Note: the PDK is modified. The flow below ran on ASAP7 with modified .lib files, in which the cells' delays, pin capacitances and power were randomly rescaled. The results are therefore not those of the original ASAP7. The other PDK files (.lef, .gds, wire RC) are unchanged.

`config.mk`:
```
export PLATFORM = asap7
export DESIGN_NAME = adc_frame_reader
export DESIGN_NICKNAME = d
export VERILOG_FILES = /design/src/rtl/adc_frame_pkg.sv /design/src/rtl/abs_sat.sv /design/src/rtl/adc_frame_reader.sv
export SDC_FILE = /design/constraint.sdc
export NUM_CORES = 1
export LEC_CHECK = 0
export ABC_AREA = 1
export BUFFER_PORTS_ARGS = -buffer_cell BUFx2_ASAP7_75t_R
export CAP_MARGIN = 5
export CORE_MARGIN = 1
export CORE_UTILIZATION = 30
export CORNER = WC
export DETAILED_ROUTE_END_ITERATION = 7
export PLACE_DENSITY_LB_ADDON = 0.15
export SETUP_SLACK_MARGIN = 10.0
export SLEW_MARGIN = 20
export SYNTH_ARGS = -nofsm -noshare
export SYNTH_HDL_FRONTEND = slang
export SYNTH_SLANG_ARGS = --single-unit
export WC_NLDM_LIB_FILES = /design/modified/asap7sc7p5t_AO_RVT_SS_nldm_211120.lib /design/modified/asap7sc7p5t_INVBUF_RVT_SS_nldm_220122.lib /design/modified/asap7sc7p5t_OA_RVT_SS_nldm_211120.lib /design/modified/asap7sc7p5t_SIMPLE_RVT_SS_nldm_211120.lib /design/modified/asap7sc7p5t_SEQ_RVT_SS_nldm_220123.lib
```
`constraint.sdc`:
```
# times in ps, capacitances in fF
create_clock -name clk -period 1070 [get_ports clk]
set_input_delay 107 -clock clk [delete_from_list [all_inputs] [get_ports clk]]
set_output_delay 107 -clock clk [all_outputs]
set_load 1 [all_outputs]
```
`src/rtl/adc_frame_pkg.sv`:
```
// Shared types and default sizing for the ADC frame reader and its helpers.
package adc_frame_pkg;

    localparam int DEF_DATA_W    = 16;
    localparam int DEF_ADDR_W    = 6;
    localparam int DEF_FRAME_LEN = 52;
    localparam int DEF_RD_LAT    = 2;

    typedef enum logic [2:0] {
        ST_IDLE,
        ST_READ,
        ST_DRAIN,
        ST_DONE,
        ST_WAIT_LOW
    } state_e;

endpackage

```
`src/rtl/abs_sat.sv`:
```
// Saturating absolute value of a signed sample: the most negative code maps to
// the largest positive magnitude so the result always fits in DATA_W-1 bits.
module abs_sat
    import adc_frame_pkg::*;
#(
    parameter int DATA_W = DEF_DATA_W
) (
    input  logic [DATA_W-1:0] x,
    output logic [DATA_W-2:0] mag
);

    logic [DATA_W-1:0] abs_full;

    always_comb begin
        abs_full = x[DATA_W-1] ? (~x + DATA_W'(1)) : x;
        // Only -2^(DATA_W-1) leaves the top bit set after negation.
        mag      = abs_full[DATA_W-1] ? '1 : abs_full[DATA_W-2:0];
    end

endmodule

```
`src/rtl/adc_frame_reader.sv`:
```
// Reads one captured frame from the sample RAM, streams it out and reports the
// frame peak and sum of magnitudes; aborts cleanly if the frame is withdrawn.
module adc_frame_reader
    import adc_frame_pkg::*;
#(
    parameter int DATA_W    = DEF_DATA_W,
    parameter int ADDR_W    = DEF_ADDR_W,
    parameter int FRAME_LEN = DEF_FRAME_LEN,
    parameter int RD_LAT    = DEF_RD_LAT,
    parameter int SUM_W     = DATA_W + ADDR_W
) (
    input  logic              clk,
    input  logic              rst,
    input  logic              frame_ready,
    output logic              rd_en,
    output logic [ADDR_W-1:0] rd_addr,
    input  logic [DATA_W-1:0] rd_data,
    output logic [DATA_W-1:0] smp_data,
    output logic              smp_valid,
    output logic [DATA_W-2:0] peak,
    output logic [SUM_W-1:0]  sum_abs,
    output logic              result_valid,
    output logic              complete,
    output logic              abort
);

    localparam int                CNT_W      = (RD_LAT > 1) ? $clog2(RD_LAT) : 1;
    localparam logic [ADDR_W-1:0] LAST_ADDR  = ADDR_W'(FRAME_LEN - 1);
    localparam logic [CNT_W-1:0]  LAST_DRAIN = CNT_W'(RD_LAT - 1);

    state_e            state_q, state_d;
    logic              rd_en_q, rd_en_d;
    logic [ADDR_W-1:0] rd_addr_q, rd_addr_d;
    logic [CNT_W-1:0]  drain_cnt_q, drain_cnt_d;
    logic [RD_LAT-1:0] vld_q, vld_d;
    logic [DATA_W-2:0] acc_peak_q, acc_peak_d, peak_q, peak_d;
    logic [SUM_W-1:0]  acc_sum_q, acc_sum_d, sum_q, sum_d;
    logic              complete_q, complete_d;
    logic              result_valid_q, result_valid_d;
    logic              abort_q, abort_d;
    logic              drop;
    logic [DATA_W-2:0] smp_mag;

    abs_sat #(.DATA_W(DATA_W)) u_abs_sat (
        .x   (rd_data),
        .mag (smp_mag)
    );

    assign drop = ((state_q == ST_READ) || (state_q == ST_DRAIN)) && !frame_ready;

    always_comb begin
        // NOTE: every _d starts from its _q (or pulse default) so no path infers a latch.
        state_d        = state_q;
        rd_en_d        = rd_en_q;
        rd_addr_d      = rd_addr_q;
        drain_cnt_d    = drain_cnt_q;
        acc_peak_d     = acc_peak_q;
        acc_sum_d      = acc_sum_q;
        peak_d         = peak_q;
        sum_d          = sum_q;
        complete_d     = 1'b0;
        result_valid_d = 1'b0;
        abort_d        = 1'b0;
        vld_d          = (vld_q << 1) | RD_LAT'(rd_en_q);

        if (vld_q[RD_LAT-1]) begin
            acc_peak_d = (smp_mag > acc_peak_q) ? smp_mag : acc_peak_q;
            acc_sum_d  = acc_sum_q + SUM_W'(smp_mag);
        end

        case (state_q)
            ST_IDLE: begin
                if (frame_ready) begin
                    state_d    = ST_READ;
                    rd_en_d    = 1'b1;
                    rd_addr_d  = '0;
                    acc_peak_d = '0;
                    acc_sum_d  = '0;
                end
            end
            ST_READ: begin
                if (rd_addr_q == LAST_ADDR) begin
                    state_d     = ST_DRAIN;
                    rd_en_d     = 1'b0;
                    rd_addr_d   = '0;
                    drain_cnt_d = '0;
                end else begin
                    rd_addr_d = rd_addr_q + ADDR_W'(1);
                end
            end
            ST_DRAIN: begin
                // The last sample lands on this edge, so publish the updated accumulators.
                if (drain_cnt_q == LAST_DRAIN) begin
                    state_d        = ST_DONE;
                    complete_d     = 1'b1;
                    result_valid_d = 1'b1;
                    peak_d         = acc_peak_d;
                    sum_d          = acc_sum_d;
                end else begin
                    drain_cnt_d = drain_cnt_q + CNT_W'(1);
                end
            end
            ST_DONE:     state_d = ST_WAIT_LOW;
            ST_WAIT_LOW: if (!frame_ready) state_d = ST_IDLE;
            default:     state_d = ST_IDLE;
        endcase

        if (drop) begin
            state_d        = ST_IDLE;
            rd_en_d        = 1'b0;
            rd_addr_d      = '0;
            vld_d          = '0;
            complete_d     = 1'b0;
            result_valid_d = 1'b0;
            peak_d         = peak_q;
            sum_d          = sum_q;
            abort_d        = 1'b1;
        end
    end

    always_ff @(posedge clk) begin
        // NOTE: sequential state uses <= so every flop samples pre-edge values.
        if (rst) begin
            state_q        <= ST_IDLE;
            rd_en_q        <= 1'b0;
            rd_addr_q      <= '0;
            drain_cnt_q    <= '0;
            vld_q          <= '0;
            acc_peak_q     <= '0;
            acc_sum_q      <= '0;
            peak_q         <= '0;
            sum_q          <= '0;
            complete_q     <= 1'b0;
            result_valid_q <= 1'b0;
            abort_q        <= 1'b0;
        end else begin
            state_q        <= state_d;
            rd_en_q        <= rd_en_d;
            rd_addr_q      <= rd_addr_d;
            drain_cnt_q    <= drain_cnt_d;
            vld_q          <= vld_d;
            acc_peak_q     <= acc_peak_d;
            acc_sum_q      <= acc_sum_d;
            peak_q         <= peak_d;
            sum_q          <= sum_d;
            complete_q     <= complete_d;
            result_valid_q <= result_valid_d;
            abort_q        <= abort_d;
        end
    end

    assign rd_en        = rd_en_q;
    assign rd_addr      = rd_addr_q;
    assign smp_valid    = vld_q[RD_LAT-1];
    assign smp_data     = vld_q[RD_LAT-1] ? rd_data : '0;
    assign peak         = peak_q;
    assign sum_abs      = sum_q;
    assign result_valid = result_valid_q;
    assign complete     = complete_q;
    assign abort        = abort_q;

endmodule

```
`asap7_excerpts/config.mk`:
```
# Some lines of asap7/config.mk
# A value set with ?= is a default, which the design's own settings replace.
export DONT_USE_CELLS          = *x1p*_ASAP7* *xp*_ASAP7*
export DONT_USE_CELLS          += SDF* ICG*
export IO_PLACER_H             ?= M4
export IO_PLACER_V             ?= M5
export MIN_ROUTING_LAYER       ?= M2
export MIN_CLK_ROUTING_LAYER   ?= M4
export MAX_ROUTING_LAYER       ?= M7
```
`asap7_excerpts/tech.lef`:
```
# Some lines of asap7/lef/asap7_tech_1x_201209.lef
LAYER M1
  TYPE ROUTING ;
  DIRECTION VERTICAL ;
  PITCH 0.036 ;
  WIDTH 0.018 ;
END M1
LAYER M2
  TYPE ROUTING ;
  DIRECTION HORIZONTAL ;
  WIDTH 0.018 ;
  PITCH 0.045 0.036 ;
END M2
LAYER M3
  TYPE ROUTING ;
  DIRECTION VERTICAL ;
  PITCH 0.036 ;
  WIDTH 0.018 ;
END M3
LAYER M4
  TYPE ROUTING ;
  DIRECTION HORIZONTAL ;
  PITCH 0.048 ;
  WIDTH 0.024 ;
END M4
LAYER M5
  TYPE ROUTING ;
  DIRECTION VERTICAL ;
  PITCH 0.048 ;
  WIDTH 0.024 ;
END M5
LAYER M6
  TYPE ROUTING ;
  DIRECTION HORIZONTAL ;
  PITCH 0.064 ;
  WIDTH 0.032 ;
END M6
LAYER M7
  TYPE ROUTING ;
  DIRECTION VERTICAL ;
  PITCH 0.064 ;
  WIDTH 0.032 ;
  TYPE ROUTING ;
  DIRECTION VERTICAL ;
END M7
# Some lines of asap7/lef/asap7sc7p5t_28_R_1x_220121a.lef
SITE asap7sc7p5t
  CLASS CORE ;
  SIZE 0.054 BY 0.270 ;
END asap7sc7p5t
```
`asap7_excerpts/setRC.tcl`:
```
# Some lines of asap7/setRC.tcl
# Resistance in kohm and capacitance in fF, per um of wire. Final timing uses extracted values instead.
set_layer_rc -layer M2 -resistance 4.62311E-02 -capacitance 1.84542E-01
set_layer_rc -layer M3 -resistance 3.63251E-02 -capacitance 1.53955E-01
set_layer_rc -layer M4 -resistance 2.03083E-02 -capacitance 1.89434E-01
set_layer_rc -layer M5 -resistance 1.93005E-02 -capacitance 1.71593E-01
set_layer_rc -layer M6 -resistance 1.18619E-02 -capacitance 1.76146E-01
set_layer_rc -layer M7 -resistance 1.25311E-02 -capacitance 1.47030E-01
set_wire_rc -signal -resistance 3.23151E-02 -capacitance 1.73323E-01
set_wire_rc -clock -resistance 5.13971E-02 -capacitance 1.44549E-01
```
`asap7_excerpts/modified/cells.lib`:
```
/* Modified .lib (not the original ASAP7 values) */
/* An excerpt, not the whole library; the values are the modified ones that the flow read. It holds,
   for a selection of cell families, the type with the most total area after synthesis of run 1. It
   also covers part of the worst setup path after synthesis of run 1. Some of that path's arcs have
   their delay table, with only the index points near the path's slews and loads. Where several
   tables fit an arc's edges, the slowest sets its delay; tables that set no delay on this path are
   left out. The other tables are samples, cut to their first index points. All files have the units
   and conditions of the first. Everything else is left out. */
/* /design/modified/asap7sc7p5t_AO_RVT_SS_nldm_211120.lib (modified) */
library (asap7sc7p5t_AO_RVT_SS_nldm_211120) {
  delay_model : table_lookup;
  capacitive_load_unit (1,ff);
  leakage_power_unit : "1pW";
  time_unit : "1ps";
  voltage_unit : "1V";
  nom_voltage : 0.63;
  lu_table_template (delay_template_7x7_x1) {
    variable_1 : input_net_transition;
    variable_2 : total_output_net_capacitance;
  }
  cell (AOI21x1_ASAP7_75t_R) {
    area : 0.11664;
    leakage_power () {
      value : 3002.56;
    }
    pin (Y) {
      direction : output;
      function : "(!A1 * !B) + (!A2 * !B)";
      max_capacitance : 23.04;
      timing () {
        related_pin : "A1";
        timing_sense : negative_unate;
        timing_type : combinational;
        cell_rise (delay_template_7x7_x1) {
          index_1 ("5, 10, 20");
          index_2 ("0.36, 0.72, 1.44");
          values ( \
            "20.837, 25.0897, 33.2779", \
            "22.8938, 27.1774, 35.4842", \
            "26.7863, 31.2791, 39.6296" \
          );
        }
      }
    }
    pin (A1) {
      direction : input;
      capacitance : 1.08092;
    }
    pin (A2) {
      direction : input;
      capacitance : 0.92962;
    }
    pin (B) {
      direction : input;
      capacitance : 1.11967;
    }
  }
}
/* /design/modified/asap7sc7p5t_INVBUF_RVT_SS_nldm_220122.lib (modified) */
library (asap7sc7p5t_INVBUF_RVT_SS_nldm_211120) {
  lu_table_template (delay_template_7x7_x1) {
    variable_1 : input_net_transition;
    variable_2 : total_output_net_capacitance;
  }
  cell (BUFx2_ASAP7_75t_R) {
    area : 0.0729;
    leakage_power () {
      value : 2074.49;
    }
    pin (Y) {
      direction : output;
      function : "A";
      max_capacitance : 92.16;
    }
    pin (A) {
      direction : input;
      capacitance : 0.66858;
    }
  }
  cell (BUFx6f_ASAP7_75t_R) {
    area : 0.1458;
    pin (Y) {
      direction : output;
      function : "A";
      max_capacitance : 184.32;
      timing () {
        related_pin : "A";
        timing_sense : positive_unate;
        timing_type : combinational;
        cell_fall (delay_template_7x7_x1) {
          index_1 ("5, 10, 20");
          index_2 ("5.76, 11.52");
          values ( \
            "55.2422, 66.8458", \
            "59.0048, 70.5072", \
            "66.3166, 77.9465" \
          );
        }
      }
    }
    pin (A) {
      direction : input;
      capacitance : 1.4774;
    }
  }
  cell (INVx1_ASAP7_75t_R) {
    area : 0.04374;
    leakage_power () {
      value : 975.878;
    }
    pin (Y) {
      direction : output;
      function : "!A";
      max_capacitance : 46.08;
    }
    pin (A) {
      direction : input;
      capacitance : 0.711882;
    }
  }
  cell (INVx3_ASAP7_75t_R) {
    area : 0.0729;
    pin (Y) {
      direction : output;
      function : "!A";
      max_capacitance : 92.16;
      timing () {
        related_pin : "A";
        timing_sense : negative_unate;
        timing_type : combinational;
        cell_rise (delay_template_7x7_x1) {
          index_1 ("40, 80");
          index_2 ("1.44, 2.88, 5.76");
          values ( \
            "32.0143, 42.2776, 57.729", \
            "41.7456, 55.9964, 77.8203" \
          );
        }
      }
    }
    pin (A) {
      direction : input;
      capacitance : 2.01987;
    }
  }
}
/* /design/modified/asap7sc7p5t_OA_RVT_SS_nldm_211120.lib (modified) */
library (asap7sc7p5t_OA_RVT_SS_nldm_211120) {
  lu_table_template (delay_template_7x7_x1) {
    variable_1 : input_net_transition;
    variable_2 : total_output_net_capacitance;
  }
  power_lut_template (power_template_7x7_x1) {
    variable_1 : input_transition_time;
    variable_2 : total_output_net_capacitance;
  }
  cell (OAI21x1_ASAP7_75t_R) {
    area : 0.11664;
    leakage_power () {
      value : 2291.05;
    }
    pin (Y) {
      direction : output;
      function : "(!A1 * !A2) + (!B)";
      max_capacitance : 46.08;
      timing () {
        related_pin : "A1";
        timing_sense : negative_unate;
        timing_type : combinational;
        cell_rise (delay_template_7x7_x1) {
          index_1 ("40, 80, 160");
          index_2 ("0.72, 1.44, 2.88");
          values ( \
            "28.1276, 34.3853, 44.7722", \
            "35.9974, 44.0995, 58.1288", \
            "46.2914, 57.1392, 75.5645" \
          );
        }
      }
      internal_power () {
        related_pin : "B";
        when : "(!A1 * A2)";
        rise_power (power_template_7x7_x1) {
          index_1 ("5, 10");
          index_2 ("0.72, 1.44");
          values ( \
            "0.486785, 0.492876", \
            "0.478133, 0.48421" \
          );
        }
      }
    }
    pin (A1) {
      direction : input;
      capacitance : 1.31615;
    }
    pin (A2) {
      direction : input;
      capacitance : 1.11919;
    }
    pin (B) {
      direction : input;
      capacitance : 1.49448;
    }
  }
}
/* /design/modified/asap7sc7p5t_SIMPLE_RVT_SS_nldm_211120.lib (modified) */
library (asap7sc7p5t_SIMPLE_RVT_SS_nldm_211120) {
  lu_table_template (delay_template_7x7_x1) {
    variable_1 : input_net_transition;
    variable_2 : total_output_net_capacitance;
  }
  power_lut_template (power_template_7x7_x1) {
    variable_1 : input_transition_time;
    variable_2 : total_output_net_capacitance;
  }
  cell (AND2x2_ASAP7_75t_R) {
    area : 0.08748;
    leakage_power () {
      value : 3094.09;
    }
    pin (Y) {
      direction : output;
      function : "(A * B)";
      max_capacitance : 92.16;
    }
    pin (A) {
      direction : input;
      capacitance : 0.460921;
    }
    pin (B) {
      direction : input;
      capacitance : 0.5051;
    }
  }
  cell (AND3x2_ASAP7_75t_R) {
    area : 0.10206;
    pin (Y) {
      direction : output;
      function : "(A * B * C)";
      max_capacitance : 92.16;
      timing () {
        related_pin : "A";
        timing_sense : positive_unate;
        timing_type : combinational;
        cell_fall (delay_template_7x7_x1) {
          index_1 ("10, 20, 40");
          index_2 ("2.88, 5.76, 11.52");
          values ( \
            "33.1056, 41.4364, 57.0129", \
            "37.1026, 45.4431, 61.0298", \
            "44.5038, 52.9178, 68.4425" \
          );
        }
      }
    }
    pin (A) {
      direction : input;
      capacitance : 0.56451;
    }
    pin (B) {
      direction : input;
      capacitance : 0.524766;
    }
    pin (C) {
      direction : input;
      capacitance : 0.558489;
    }
  }
  cell (MAJx2_ASAP7_75t_R) {
    area : 0.13122;
    leakage_power () {
      value : 3605.47;
    }
    pin (Y) {
      direction : output;
      function : "(A * B) + (A * C) + (B * C)";
      max_capacitance : 92.16;
      timing () {
        related_pin : "A";
        timing_sense : positive_unate;
        timing_type : combinational;
        cell_rise (delay_template_7x7_x1) {
          index_1 ("5, 10");
          index_2 ("1.44, 2.88, 5.76");
          values ( \
            "48.1992, 57.1512, 72.6536", \
            "50.5178, 59.4449, 74.9661" \
          );
        }
      }
    }
    pin (A) {
      direction : input;
      capacitance : 0.65038;
    }
    pin (B) {
      direction : input;
      capacitance : 1.22409;
    }
    pin (C) {
      direction : input;
      capacitance : 1.03267;
    }
  }
  cell (NAND2x1_ASAP7_75t_R) {
    area : 0.08748;
    leakage_power () {
      value : 1376.87;
    }
    pin (Y) {
      direction : output;
      function : "(!A) + (!B)";
      max_capacitance : 46.08;
    }
    pin (A) {
      direction : input;
      capacitance : 0.934148;
    }
    pin (B) {
      direction : input;
      capacitance : 0.933688;
    }
  }
  cell (NAND2x2_ASAP7_75t_R) {
    area : 0.1458;
    pin (Y) {
      direction : output;
      function : "(!A) + (!B)";
      max_capacitance : 92.16;
      timing () {
        related_pin : "A";
        timing_sense : negative_unate;
        timing_type : combinational;
        cell_rise (delay_template_7x7_x1) {
          index_1 ("20, 40, 80");
          index_2 ("1.44, 2.88, 5.76, 11.52, 23.04");
          values ( \
            "31.0421, 38.4128, 52.8793, 81.6925, 138.577", \
            "41.4425, 49.9413, 64.7359, 93.3996, 150.151", \
            "55.6799, 67.3816, 86.4405, 116.246, 173.552" \
          );
        }
      }
    }
    pin (A) {
      direction : input;
      capacitance : 1.80913;
    }
    pin (B) {
      direction : input;
      capacitance : 1.93006;
    }
  }
  cell (NOR2x1_ASAP7_75t_R) {
    area : 0.08748;
    leakage_power () {
      value : 1163.18;
    }
    pin (Y) {
      direction : output;
      function : "(!A * !B)";
      max_capacitance : 46.08;
      internal_power () {
        related_pin : "B";
        rise_power (power_template_7x7_x1) {
          index_1 ("5, 10, 20");
          index_2 ("0.72, 1.44");
          values ( \
            "0.331267, 0.336088", \
            "0.322385, 0.328168", \
            "0.31522, 0.319924" \
          );
        }
      }
    }
    pin (A) {
      direction : input;
      capacitance : 1.15645;
    }
    pin (B) {
      direction : input;
      capacitance : 1.17545;
    }
  }
  cell (NOR2x2_ASAP7_75t_R) {
    area : 0.1458;
    pin (Y) {
      direction : output;
      function : "(!A * !B)";
      max_capacitance : 92.16;
      timing () {
        related_pin : "B";
        timing_sense : negative_unate;
        timing_type : combinational;
        cell_rise (delay_template_7x7_x1) {
          index_1 ("20, 40, 80, 160");
          index_2 ("2.88, 5.76");
          values ( \
            "24.7023, 35.4413", \
            "31.1383, 42.7166", \
            "39.3103, 54.8629", \
            "49.0612, 69.965" \
          );
        }
      }
    }
    pin (A) {
      direction : input;
      capacitance : 2.22646;
    }
    pin (B) {
      direction : input;
      capacitance : 2.37048;
    }
  }
  cell (OR2x2_ASAP7_75t_R) {
    area : 0.08748;
    leakage_power () {
      value : 2306.08;
    }
    pin (Y) {
      direction : output;
      function : "(A) + (B)";
      max_capacitance : 92.16;
      timing () {
        related_pin : "A";
        timing_sense : positive_unate;
        timing_type : combinational;
        cell_rise (delay_template_7x7_x1) {
          index_1 ("5, 10, 20");
          index_2 ("1.44, 2.88");
          values ( \
            "45.323, 54.5422", \
            "48.5948, 57.8052", \
            "54.794, 63.9807" \
          );
        }
      }
    }
    pin (A) {
      direction : input;
      capacitance : 0.491955;
    }
    pin (B) {
      direction : input;
      capacitance : 0.506294;
    }
  }
  cell (XOR2x2_ASAP7_75t_R) {
    area : 0.16038;
    leakage_power () {
      value : 4476.48;
    }
    pin (Y) {
      direction : output;
      function : "(A * !B) + (!A * B)";
      max_capacitance : 92.16;
      timing () {
        related_pin : "A";
        timing_sense : negative_unate;
        timing_type : combinational;
        when : "B";
        cell_fall (delay_template_7x7_x1) {
          index_1 ("10, 20, 40");
          index_2 ("1.44, 2.88, 5.76");
          values ( \
            "68.6958, 76.3113, 89.4157", \
            "73.8395, 81.5133, 94.6993", \
            "83.098, 90.7931, 104.025" \
          );
        }
      }
    }
    pin (A) {
      direction : input;
      capacitance : 1.08449;
    }
    pin (B) {
      direction : input;
      capacitance : 1.15348;
    }
  }
}
/* /design/modified/asap7sc7p5t_SEQ_RVT_SS_nldm_220123.lib (modified) */
library (asap7sc7p5t_SEQ_RVT_SS_nldm_220123) {
  lu_table_template (delay_template_7x7) {
    variable_1 : input_net_transition;
    variable_2 : total_output_net_capacitance;
  }
  power_lut_template (passive_power_template_7x1) {
    variable_1 : input_transition_time;
  }
  cell (DFFHQNx1_ASAP7_75t_R) {
    area : 0.2916;
    leakage_power () {
      value : 2738.97;
    }
    pin (QN) {
      direction : output;
      function : "IQN";
      max_capacitance : 46.08;
      timing () {
        related_pin : "CLK";
        timing_sense : non_unate;
        timing_type : rising_edge;
        cell_rise (delay_template_7x7) {
          index_1 ("5, 10, 20");
          index_2 ("0.72, 1.44, 2.88");
          values ( \
            "133.653, 148.477, 172.751", \
            "137.159, 151.973, 176.258", \
            "144.299, 159.103, 183.379" \
          );
        }
      }
    }
    pin (CLK) {
      direction : input;
      capacitance : 0.495768;
      internal_power () {
        when : "(!D * !QN)";
        fall_power (passive_power_template_7x1) {
          index_1 ("5, 10, 20");
          values ( \
            "0.713057, 0.709734, 0.703261" \
          );
        }
      }
    }
    pin (D) {
      direction : input;
      capacitance : 0.582446;
    }
    ff (IQN,IQNN) {
      clocked_on : "CLK";
      next_state : "!D";
    }
  }
}
```
(results with the modified .lib)
[After elaboration in Yosys (flattened, before gate mapping)]
Index checks and enable logic that the tools add are counted.
W data, S select, Z words.
Cells by class
  magnitude comparators: 1
  bitwise logic cells: 4
  muxes and demuxes: 25
  reductions and logical operators: 13
  add/subtract/negate cells: 4
  eq/ne operators: 9
Operator list (number)
  $mux W15: 5
  $mux W22: 3
  $mux W16: 2
  $add A22 B15 Y22: 1
  $add A16 B1 Y16 const B: 1
  $not A16 Y16: 1
  $gt A15 B15 Y1: 1
  $pmux W3 S5: 1
  $mux W3: 4
  $mux W6: 2
  $pmux W6 S2: 1
  $add A6 B1 Y6 const B: 1
  $eq A3 B2 Y1 const B: 2
  $eq A6 B6 Y1 const B: 1
  $ne A2 B2 Y1 const B: 3
  $reduce_and A3 Y1: 2
  $mux W1: 5
  $pmux W1 S2: 2
  $reduce_and A2 Y1: 2
  $reduce_and A4 Y1: 1
  $reduce_bool A2 Y1: 2
  $eq A3 B1 Y1 const B: 1
  $eq A3 B3 Y1 const B: 1
  $logic_not A3 Y1: 1
  other kinds (9): 10
Word-level totals
  input bits: 19
  register bits after elaboration: 89
  word-level logic and storage cells: 67

[Logic depth before layout (Yosys ltp)]
Gate-level depths: netlist of run 1.
  word-level depth: 9
  mapped depth: 19

[Modules after synthesis]
Synthesis of run 1 repeated with hierarchy kept, for this count alone.
Unflattened totals
  cell total of the unflattened synthesis: 831
  area, all modules: 94.785 µm²
Modules (own cells, without submodules)
  adc_frame_reader: area each 85.249 µm², cells an instance 736, times used 1, seq. area each 25.952 µm²
  abs_sat: area each 9.535 µm², cells an instance 95, times used 1, seq. area each 0.000 µm²

[Worst setup path before layout of run 1]
OpenSTA, ideal clock, no wires.
  path kind: input to register
  start: in rd_data[15]
  end: reg peak_q[10] (netlist: peak[10])
  stages on the path: 18
  data required time: 1015.6 ps
  path slack: -82.2 ps
  buffers on the path: 4
  arrival time: 1097.8 ps
  path through: BUFx6f > INVx3 > NOR2x1 > AND3x2 > NAND2x2 > BUFx12f > AND3x4 > XOR2x2 > NAND2x1 > NOR2x1 > NAND2x2 > NOR2x1 > NOR2x2 > BUFx12f > BUFx12f > NOR3x1 > OAI21x1 > AND2x4
Between the ends
  longest elaborated chain between the ends: 7
RTL lines
  start: declaration: RTL line adc_frame_reader.sv:17  | input logic [DATA_W-1:0] rd_data,
  $not A16 Y16: RTL line abs_sat.sv:15  | abs_full = x[DATA_W-1] ? (~x + DATA_W'(1)) : x;
  $add A16 B1 Y16: RTL line abs_sat.sv:15
  $mux W16 (*): RTL line abs_sat.sv:15
  $mux W15 (*): RTL line abs_sat.sv:17  | mag = abs_full[DATA_W-1] ? '1 : abs_full[DATA_W-2:0];
  $gt A15 B15 Y1: RTL line adc_frame_reader.sv:67  | acc_peak_d = (smp_mag > acc_peak_q) ? smp_mag : acc_peak_q;
  $mux W15 (*): RTL line adc_frame_reader.sv:67
  $mux W15 (*): RTL line adc_frame_reader.sv:66  | if (vld_q[RD_LAT-1]) begin
  end signal: assignment: RTL line adc_frame_reader.sv:144  | peak_q <= peak_d;
  end: declaration: RTL line adc_frame_reader.sv:36  | logic [DATA_W-2:0] acc_peak_q, acc_peak_d, peak_q, peak_d;
Every way passes the cells marked *; elsewhere a longest branch is shown, timed or not.
A chain may end at the register's enable or synchronous reset.

[Worst setup path in the final report of run 1]
  start: reg state_q[2]
  end: reg peak_q[1] (netlist: peak[1])
Between the ends
  longest elaborated chain between the ends: 5
  elaborated cells between the ends (all ways): 6
RTL lines
  start: declaration: RTL line adc_frame_reader.sv:31  | state_e state_q, state_d;
  start signal: assignment: RTL line adc_frame_reader.sv:137  | state_q <= state_d;
  $eq A3 B1 Y1 or $eq A3 B2 Y1 (tied branches): RTL line adc_frame_reader.sv:49, adc_frame_reader.sv:71
  $logic_or A1 B1 Y1: RTL line adc_frame_reader.sv:49  | assign drop = ((state_q == ST_READ) || (state_q == ST_DRAIN)) && !frame_ready;
  $logic_and A1 B1 Y1: RTL line adc_frame_reader.sv:49
  $not A1 Y1 (no source line)
  $reduce_and A3 Y1 (no source line) (*)
Marked as above.

[Use of the excerpt's cells after synthesis of run 1]
Instances and area
  DFFHQNx1: number 89, area of all instances 25.952 µm²
  NOR2x1: number 122, area of all instances 10.673 µm²
  OAI21x1: number 76, area of all instances 8.865 µm²
  AND2x2: number 77, area of all instances 6.736 µm²
  INVx1: number 124, area of all instances 5.424 µm²
  NAND2x1: number 49, area of all instances 4.287 µm²
  XOR2x2: number 19, area of all instances 3.047 µm²
  AOI21x1: number 19, area of all instances 2.216 µm²
  BUFx2: number 20, area of all instances 1.458 µm²
  MAJx2: number 9, area of all instances 1.181 µm²
  NOR2x2: number 6, area of all instances 0.875 µm²
  BUFx6f: number 3, area of all instances 0.437 µm²
  OR2x2: number 5, area of all instances 0.437 µm²
  NAND2x2: number 2, area of all instances 0.292 µm²
  AND3x2: number 2, area of all instances 0.204 µm²
  INVx3: number 1, area of all instances 0.073 µm²
  types not in the excerpt (24): number 203, area of all instances 24.830 µm²
  total: number 826, area of all instances 96.986 µm²

[Slew, load and delay along the worst setup path after synthesis of run 1]
OpenSTA, ideal clock, no wires.
Launch
  path kind: input to register
  input arrival: 107.0 ps
Arc by arc
  BUFx6f: pins A -> Y, edges fall -> fall, input slew 0.0 ps, load 9.64 fF, arc delay 59.4 ps
  INVx3: pins A -> Y, edges fall -> rise, input slew 48.1 ps, load 4.59 fF, arc delay 55.0 ps
  NOR2x1: pins B -> Y, edges rise -> fall, input slew 65.8 ps, load 1.28 fF, arc delay 34.9 ps
  AND3x2: pins A -> Y, edges fall -> fall, input slew 34.2 ps, load 3.56 fF, arc delay 44.3 ps
  NAND2x2: pins A -> Y, edges fall -> rise, input slew 28.1 ps, load 8.81 fF, arc delay 72.9 ps
  BUFx12f: pins A -> Y, edges rise -> rise, input slew 114.2 ps, load 9.30 fF, arc delay 103.4 ps
  AND3x4: pins B -> Y, edges rise -> rise, input slew 45.6 ps, load 2.89 fF, arc delay 54.2 ps
  XOR2x2: pins A -> Y, edges rise -> fall, input slew 25.9 ps, load 0.90 fF, arc delay 73.7 ps
  NAND2x1: pins A -> Y, edges fall -> rise, input slew 30.0 ps, load 1.18 fF, arc delay 41.5 ps
  NOR2x1: pins B -> Y, edges rise -> fall, input slew 47.4 ps, load 1.75 fF, arc delay 33.8 ps
  NAND2x2: pins A -> Y, edges fall -> rise, input slew 37.5 ps, load 2.29 fF, arc delay 45.1 ps
  NOR2x1: pins B -> Y, edges rise -> fall, input slew 49.4 ps, load 2.37 fF, arc delay 38.8 ps
  NOR2x2: pins B -> Y, edges fall -> rise, input slew 40.4 ps, load 4.05 fF, arc delay 35.9 ps
  BUFx12f: pins A -> Y, edges rise -> rise, input slew 47.7 ps, load 13.08 fF, arc delay 81.6 ps
  BUFx12f: pins A -> Y, edges rise -> rise, input slew 49.2 ps, load 21.44 fF, arc delay 92.8 ps
  NOR3x1: pins A -> Y, edges rise -> fall, input slew 70.2 ps, load 2.72 fF, arc delay 51.0 ps
  OAI21x1: pins A1 -> Y, edges fall -> rise, input slew 58.9 ps, load 0.94 fF, arc delay 34.0 ps
  AND2x4: pins B -> Y, edges rise -> rise, input slew 48.4 ps, load 0.58 fF, arc delay 38.4 ps
At the end point
  arrival time: 1097.8 ps
  data required time: 1015.6 ps
  path slack: -82.2 ps

(results with the modified .lib)
==> results of run 1 <==
critical path, delay by kind of cell, from the launching register on:
kind / cells / cell delay, ps
compound gates: 1 / 55
simple gates: 4 / 264
flops: 1 / 255
buf+inv: 3 / 373
area by class of cell:
cell class | instances | area (sq um)
Clock buffer | 9 | 0.919
Clock inverter | 7 | 1.12
Fill cell | 1693 | 202
Inverter | 128 | 5.93
Multi-Input combinational cell | 579 | 63.0
Sequential cell | 89 | 26.0
Tap cell | 132 | 3.85
Timing Repair Buffer | 208 | 16.9
worst max path at each step:
stage / depth (start not counted) / slack, ps / end
after CTS: 10 / 97 / peak[7]
final: 8 / 85 / peak[1]
after global routing: 8 / 42 / peak[2]
after global placement: 17 / -120 / peak[14]
after floorplan: 19 / -53 / peak[13]
after detailed placement: 19 / -123 / sum_abs[17]
synth_stat cells, types with 2 or more instances:
cell type | instances | area (sq um)
NOR2x1 | 122 | 10.7
AND4x1 | 5 | 0.510
XNOR2x2 | 3 | 0.481
BUFx2 | 20 | 1.46
AND2x4 | 8 | 1.17
INVx1 | 124 | 5.42
OAI22x1 | 3 | 0.437
AND2x2 | 77 | 6.74
XOR2x2 | 19 | 3.05
AO21x1 | 25 | 2.19
BUFx6f | 3 | 0.437
AO32x1 | 2 | 0.233
OA21x2 | 53 | 5.41
MAJx2 | 9 | 1.18
NOR2x2 | 6 | 0.875
NOR3x1 | 41 | 6.58
OR2x2 | 5 | 0.437
INVx2 | 3 | 0.175
BUFx12f | 4 | 1.05
AND3x1 | 37 | 3.24
AND3x2 | 2 | 0.204
OAI21x1 | 76 | 8.86
NAND2x2 | 2 | 0.292
NOR3x2 | 4 | 1.17
AOI21x1 | 19 | 2.22
BUFx4f | 2 | 0.233
OA211x2 | 3 | 0.350
NAND2x1 | 49 | 4.29
DFFHQNx1 | 89 | 26.0
cells by family after synthesis:
kind of cell             after synthesis  synth area share (%)
AO/OA/AOI/OAI                        185                  21.0
XOR/XNOR                              23                  3.82
adder cells (fa/ha/maj)               10                  1.43
buffers and inverters                158                  9.25
flip-flops                            89                  26.8
AND/OR/NAND/NOR                      361                  37.7
layer usage:
metal | vias to the layer above | routed length [um]
M7 | - | 0
M2 | 3788 | 958
M5 | 0 | 67
M3 | 148 | 1050
M6 | 0 | 0
M1 | 2995 | -
M4 | 74 | 63
state kept, by name, indices dropped and copies added, names as in the netlist:
register	flops
acc_sum_q	22
sum_abs	22
acc_peak_q	15
peak	15
rd_addr	6
state_q	3
vld_q	2
abort	1
drain_cnt_q	1
rd_en	1
result_valid	1
power groups by stage:
stage | clock, mW | sequential [mW] | combinational, mW
3_5_place_dp | 0 | 0.141 | 0.108
2_1_floorplan | 0 | 0.141 | 0.0884
4_1_cts | 0.0582 | 0.137 | 0.109
3_3_place_gp | 0 | 0.141 | 0.108
6_report | 0.0565 | 0.137 | 0.108
5_1_grt | 0.0609 | 0.138 | 0.112
per-stage QoR:
step,cells,cell area (sq um),hold slack [ps]
2_1_floorplan,826,98.2,133
4_1_cts,1149,117,2.60
5_1_grt,1152,118,10.5
3_5_place_dp,1130,115,170
3_3_place_gp,1130,115,171
6_report,1152,118,18.8
cell usage in the layout, fill, tap and decap left out, types with 2 or more instances in the layout:
cell      instances
NOR3x1           35
OA21x2           53
INVx3             4
NAND2x2           2
AND2x4            9
NOR2x2            8
AND3x1           37
INVx6             2
MAJx2             9
AO32x1            2
NOR2x1          120
INVx1           121
XOR2x2           19
OAI22x1           3
AO21x1           25
INVx4             3
BUFx4             9
OA211x2           3
NAND2x1          49
BUFx3            16
AND2x2           76
OAI21x1          76
XNOR2x2           3
BUFx2           171
AND4x1            5
AND3x2            2
NOR3x2           10
AOI21x1          19
BUFx6f           16
OR2x2             5
DFFHQNx1         88
BUFx5             4
repair_timing:
item / CTS / global route
endpoints found under the hold margin: 18 / 1
setup buffers: 0 / 0
hold buffers: 3 / 1
==> flow_summary.ini, run 1 <==
[status]
status = finished clean

[floorplanning]
rows = 66
core_area_sq_um = 319
die_y_um = 20.0
io_pins = 83
initial_core_util_pct = 30.4
die_w_um = 20.0
die-area_sq_um = 399

[setup_path]
endpoint_kind = flip-flop
crit_start = state_q[2]
arrival_ps = 1198
r2r_end = peak[1]
cp_cell_sequence = NAND2x1, NOR2x1, AND3x1, BUFx6f, BUFx6f, BUFx10, OA21x2, AND2x2
critPathMaxStageDelay_ps = 255
critical_path_class = reg -> reg
crit_fanout = 15
worstPathRequired_ps = 1283
path_common_cell = BUFx6f
ff2ff_setup_slack_ps = 85
crit_slowest_cell = DFFHQNx1
cp-start-kind = flip-flop
r2r_start = state_q[2]
reg2regPathDepth = 8

[synth]
ys_seq_elements = 89
ys.flop_type = DFFHQNx1
async_reset_ff_share_pct = 0
ys_seq_area_share_pct = 26.8
syn_inst = 826
syn-cell-area_sq_um = 97.0
synth_nets = 846
synth_area_per_cell_sq_um = 0.117
ys_types = 40
synth_warnings = 1

[power]
p_total_mw = 0.301
vdd_drop_max_v = 0.000702
p_int_mw = 0.206
p_seq_share_pct = 45.5
power_leakage_nw = 1840
combPwrFrac_pct = 35.7
power_switching_mw = 0.0930
swShare_pct = 30.9
powerDensity_nw_per_um2 = 2560
power_frac_clock_pct = 18.8

[timing]
min_period_over_period_pct = 92.1
setup_slack_ps = 84.9
period_minus_slack_ps = 985
setup_viol = 0
finalHoldViolations = 0
tightest_slew_ps = 214
max_freq_ghz = 1.02
finClkSkew_ps = 24.2
tns_ps = 0
rsz0062_at_grt = false
drv_slew = 0
slew_headroom_pct = 33.2

[cts]
clock-sinks = 89
clock_latency_ps = 248
path_clk_slew_ps = 106
cts_inserted_buffers = 9
htree_levels = 3
tritoncts = built
cts-root-buf = BUFx4
ctsResizeCount = 0
clockBufferDepth = 2

[global_route]
grtUsageTotal_pct = 6.63
m3_usage_pct = 13.5
m2_usage_pct = 15.4
grt_max_degree = 38
busiest_layer = M2
overflow = 0
grt_pass1_vias = 6776
use_m4_pct = 1.47
grt_pass1_wl_um = 3390

[min_path]
hp-class = in -> reg
hold_start = rst
hold_depth = 4
min_to = vld_q[1]

[placed_design]
place_ws_ps = -123
dp_hpwl_um = 1730
gp_congestion = 0.527
portBuffers = 82

[layout]
areaGrowthSynthToFinish_pct = 21.4
fin_util_pct = 36.8
finalNetCount = 1035
drive_above_1_share_pct = 42.5
antennaDiodeCount = 0

[route]
drc_errors = 0
wl_per_cell_um = 1.86
drt_iter0_drc = 79
routed_via_density = 6.08
wl_um = 2140
drtPass1Iterations = 3
via_count = 7005
ant_nets = 0

[flow_run]
cap_viol_max_count = 0
No activity file was read; power rests on OpenSTA's default activity.
==> run 2: changes to the inputs <==
Settings changed: CORE_UTILIZATION 30 to 34.
(results with the modified .lib)
==> run 2 against run 1 <==
Net effect: non-clock buffer count decreased by 3; final cell count decreased by 0.95%; sequential share of layout area increased by 0.13 points; total power decreased by 0.76%; worst setup slack got worse by 31 ps; global-route usage increased by 0.54 points; clock skew decreased by 0.75 ps; first-iteration DRC count decreased by 34%; largest power group unchanged; highest routed layer unchanged.
==> flow_summary.ini, run 2 (synthesis gave the netlist of run 1 again) <==
[cts]
cts-root-buf = BUFx4
clock-sinks = 89
path_clk_slew_ps = 105
clock_latency_ps = 241
clockBufferDepth = 2
htree_levels = 3
tritoncts = built
cts_inserted_buffers = 9

[flow_run]
cap_viol_max_count = 0

[power]
p_seq_share_pct = 45.8
vdd_drop_max_v = 0.000842
p_int_mw = 0.206
power_frac_clock_pct = 18.1
combPwrFrac_pct = 36.1
powerDensity_nw_per_um2 = 2550
power_leakage_nw = 1840
power_switching_mw = 0.0912
swShare_pct = 30.5

[setup_path]
crit_buf_inv = 3
cp-start-kind = flip-flop
crit_slowest_cell = DFFHQNx3
worstPathRequired_ps = 963
cp_cell_sequence = BUFx6f, BUFx3, NOR2x1, BUFx2
arrival_ps = 909
ff2ff_setup_slack_ps = 148
crit_family = buffers and inverters
critPathMaxStageDelay_ps = 261
endpoint_kind = output pin
crit_fanout = 15
critical_path_class = reg -> out

[timing]
max_freq_ghz = 0.984
period_minus_slack_ps = 1016
drv_slew = 0
setup_viol = 0
tightest_slew_ps = 215
slew_headroom_pct = 32.8
finClkSkew_ps = 23.5
rsz0062_at_grt = false
setup_slack_ps = 53.6
min_period_over_period_pct = 95.0
finalHoldViolations = 0
hold_ws_ps = 36.1

[route]
drtPass1Iterations = 3
drc_errors = 0
drt_iter0_drc = 52
routed_via_density = 6.09
wl_per_cell_um = 1.81
wl_um = 2070
ant_nets = 0
via_count = 6953

[global_route]
m3_usage_pct = 14.5
grt_pass1_wl_um = 3300
use_m4_pct = 1.53
grt_pass1_vias = 6758
grt_max_degree = 56
m2_usage_pct = 17.1
grtUsageTotal_pct = 7.18
overflow = 0
busiest_layer = M2

[placed_design]
place_ws_ps = -110
portBuffers = 82
dp_hpwl_um = 1670
gp_congestion = 0.544

[layout]
finalNetCount = 1032
areaGrowthSynthToFinish_pct = 20.7
fin_util_pct = 41.5
mostFrequentLayoutCell = BUFx2
drive_above_1_share_pct = 42.3
fillCellCount = 1554
antennaDiodeCount = 0
final_cell_mix = 175 x BUFx2, 121 x INVx1, 120 x NOR2x1

[floorplanning]
die_w_um = 18.9
rows = 62
die_y_um = 18.9
initial_core_util_pct = 34.4
die-area_sq_um = 357
io_pins = 83
core_area_sq_um = 282

[min_path]
hp-class = in -> reg

[status]
status = finished clean
==> run 2: what timing repair did <==
item                       in CTS  in global routing
resized for setup               0                  2
hold buffers                    3                  1
setup endpoints to repair       5                  4
hold endpoints to repair        5                  4
setup buffers                   3                  0
==> run 2: power groups by stage <==
| stage | registers (mW) | clock network, mW | logic, mW |
|---|---|---|---|
| after floorplan | 0.141 | 0 | 0.0884 |
| after global routing | 0.137 | 0.0577 | 0.113 |
| after detailed placement | 0.142 | 0 | 0.107 |
| after global placement | 0.142 | 0 | 0.107 |
| final | 0.137 | 0.0540 | 0.108 |
| after CTS | 0.137 | 0.0554 | 0.109 |
==> run 2: routing by layer <==
| metal | share of wire, % | routed length [um] |
|---|---|---|
| M2 | 45 | 929 |
| M3 | 48 | 991 |
| M4 | 4.4 | 90 |
| M5 | 2.7 | 56 |
| M6 | 0 | 0 |
| M7 | 0 | 0 |
==> run 2: cell type report <==
type / count / area [sq um] / share of cell area [%]
Clock buffer: 10 / 0.991 / 0.847
Clock inverter: 6 / 0.802 / 0.685
Inverter: 128 / 5.93 / 5.07
Multi-Input combinational cell: 579 / 63.0 / 53.9
Sequential cell: 89 / 26.0 / 22.2
Tap cell: 124 / 3.62 / 3.09
Timing Repair Buffer: 205 / 16.7 / 14.3
==> run 2: final timing paths <==
kind | to | startpoint | cells after the start
setup / recovery | smp_data[15] | vld_q[1] | 4
hold / removal | rd_en | frame_ready | 4
setup reg to reg | peak[14] | acc_peak_q[12] | 11
hold reg to reg | vld_q[1] | vld_q[0] | 2
==> run 2: worst register-to-register path: stages (launching register included) <==
cell and delay, ps:
DFFHQNx1 189, INVx1 110, NOR2x1 51, OR2x2 77
NOR2x1 27, AND2x4 42, NAND2x2 26, OAI21x1 42
BUFx5 154, NOR3x1 92, OAI21x1 36, AND2x2 40
==> run 2: metrics by stage <==
step	setup TNS, ps	total power [mW]	cell area, sq um	instances
after floorplan	-607	0.229	98.2	826
after global placement	-4699	0.249	114	1116
after detailed placement	-4836	0.249	114	1116
after CTS	0	0.301	117	1138
after global routing	0	0.308	117	1141
final	0	0.299	117	1141
==> run 3: changes to the inputs <==
Settings changed: CORE_UTILIZATION 34 to 29, HOLD_SLACK_MARGIN set to 5.0.
Clock period 1070 ps to 902 ps, I/O delays scaled along.
(results with the modified .lib)
==> run 3 against run 2 <==
Net effect: sequential power is 18% higher; largest cell class unchanged; critical path type is now reg -> reg; combinational power rose by 26%; total power grew 23%.
==> flow_summary.ini, run 3 (synthesis gave the netlist of run 1 again) <==
[layout]
final_cell_mix = 164 x BUFx2, 113 x NOR2x1, 109 x INVx1
fillCellCount = 1723
finalNetCount = 1059
antennaDiodeCount = 0
drive_above_1_share_pct = 46.2
mostFrequentLayoutCell = BUFx2
areaGrowthSynthToFinish_pct = 25.9
instances_no_fill = 1178

[timing]
tightest_slew_ps = 237
finClkSkew_ps = 22.9
period_minus_slack_ps = 890
setup_viol = 0
max_freq_ghz = 1.12
hold_ws_ps = 19.5
setup_slack_ps = 12.2
rsz0062_at_grt = true
slew_headroom_pct = 25.8
finalHoldViolations = 0
drv_slew = 0
min_period_over_period_pct = 98.6

[setup_path]
critical_path_class = reg -> reg
crit_family = simple AND/OR/NAND/NOR gates
crit_buf_inv = 2
cp_cell_sequence = INVx2, XOR2x2, AND2x2, AND3x1, NOR2x1, NOR2x1, NOR2x2, NOR2x2, BUFx6f, NOR2x1, OAI21x1, AND2x4
reg2regPathDepth = 12
arrival_ps = 1099
cp-start-kind = flip-flop
endpoint_kind = flip-flop
crit_slowest_cell = DFFHQNx1
r2r_end = peak[8]
path_common_cell = NOR2x1
worstPathRequired_ps = 1111
crit_fanout = 5
r2r_start = acc_peak_q[6]
ff2ff_setup_slack_ps = 12
critPathMaxStageDelay_ps = 199

[cts]
cts-root-buf = BUFx4
cts_inserted_buffers = 9
tritoncts = built
htree_levels = 3
clock-sinks = 89
clock_latency_ps = 242
path_clk_slew_ps = 102
clockBufferDepth = 2

[placed_design]
dp_cells = 1146
place_ws_ps = -286
dp_hpwl_um = 1780
gp_congestion = 0.540
portBuffers = 82

[power]
vdd_drop_max_v = 0.000934
powerDensity_nw_per_um2 = 3000
power_leakage_nw = 2000

[global_route]
grt_pass1_wl_um = 3480
grtUsageTotal_pct = 6.64
grt_pass1_vias = 6897
overflow = 0
grt_max_degree = 25

[floorplanning]
die_y_um = 20.3
io_pins = 83
core_area_sq_um = 330
die_w_um = 20.3
rows = 67
die-area_sq_um = 412
initial_core_util_pct = 29.4

[route]
routed_via_density = 6.01
ant_nets = 0
drc_errors = 0
wl_per_cell_um = 1.86
drt_iter0_drc = 75
drtPass1Iterations = 3
via_count = 7082
wl_um = 2190

[min_path]
hold_start = frame_ready
hold_depth = 4
hp-class = in -> reg
min_to = vld_q[1]

[flow_run]
cap_viol_max_count = 0

[status]
status = finished clean
## run 3: cell count changes in the layout (fill, tap and decap cells not counted), moves of 3 or more
| cell | before | now |
|---|---|---|
| NOR2x1 | 120 | 113 |
| BUFx12f | 0 | 5 |
| BUFx2 | 175 | 164 |
| INVx2 | 1 | 13 |
| BUFx6f | 8 | 20 |
| BUFx3 | 17 | 35 |
| INVx1 | 121 | 109 |
| NAND2x2 | 2 | 5 |
| NOR2x2 | 8 | 15 |
| BUFx10 | 0 | 3 |
| AND2x2 | 76 | 72 |
| AND2x4 | 9 | 13 |
## run 3: area by class of cell
cell class / instances / area, sq um / area share (%)
Multi-Input combinational cell: 580 / 64.1 / 52.5
Clock inverter: 4 / 0.365 / 0.298
Clock buffer: 12 / 1.50 / 1.23
Inverter: 128 / 6.11 / 5.00
Sequential cell: 89 / 26.0 / 21.3
Tap cell: 134 / 3.91 / 3.20
Timing Repair Buffer: 231 / 20.1 / 16.5
## run 3: routing by layer
| metal | GRT usage, % | vias to the layer above | routed length, um |
|---|---|---|---|
| M7 | 0 | - | 0 |
| M6 | 0 | 0 | 0 |
| M5 | 1.64 | 0 | 65 |
| M4 | 1.39 | 73 | 75 |
| M3 | 13.6 | 168 | 1090 |
| M2 | 15.5 | 3798 | 961 |
| M1 | - | 3043 | - |
## run 3: worst max-delay path by stage
stage                   end           from  cells past startpoint
3_5_place_dp        peak[6]    rd_data[15]                     18
4_1_cts        smp_data[15]       vld_q[1]                      3
2_1_floorplan      peak[13]     rd_data[3]                     19
6_report            peak[8]  acc_peak_q[6]                     12
3_3_place_gp       peak[10]    rd_data[15]                     16
5_1_grt            peak[14]  acc_peak_q[9]                     12
## run 3: what timing repair did
item	4_1_cts	5_1_grt
hold buffers	5	0
gates cloned	1	1
endpoints found under the setup margin	49	49
pin swaps	5	10
endpoints found under the hold margin	16	0
gates resized for setup	27	42
setup buffers	5	4
## run 3: tightest hold or removal path, cell delays in order
cell and delay, ps:
BUFx2 48, BUFx2 78, AO21x1 82, AND3x1 38
## run 3: report_power, final
part	total (mW)	internal (mW)	switching, mW	leakage [nW]
Sequential	0.162	0.158	0.00426	196
Combinational	0.136	0.0670	0.0671	1770
Clock	0.0683	0.0309	0.0373	37.6
Total	0.366	0.256	0.109	2000
## run 3: stage by stage
step,utilization (%),power [mW],setup TNS (ps),cell area (sq um)
after floorplan,-,0.272,-5719,98.6
after global placement,35.1,0.297,-16457,116
after detailed placement,35.3,0.297,-16339,117
after CTS,36.5,0.367,0,121
after global routing,37.0,0.378,-182,122
final,37.0,0.366,0,122
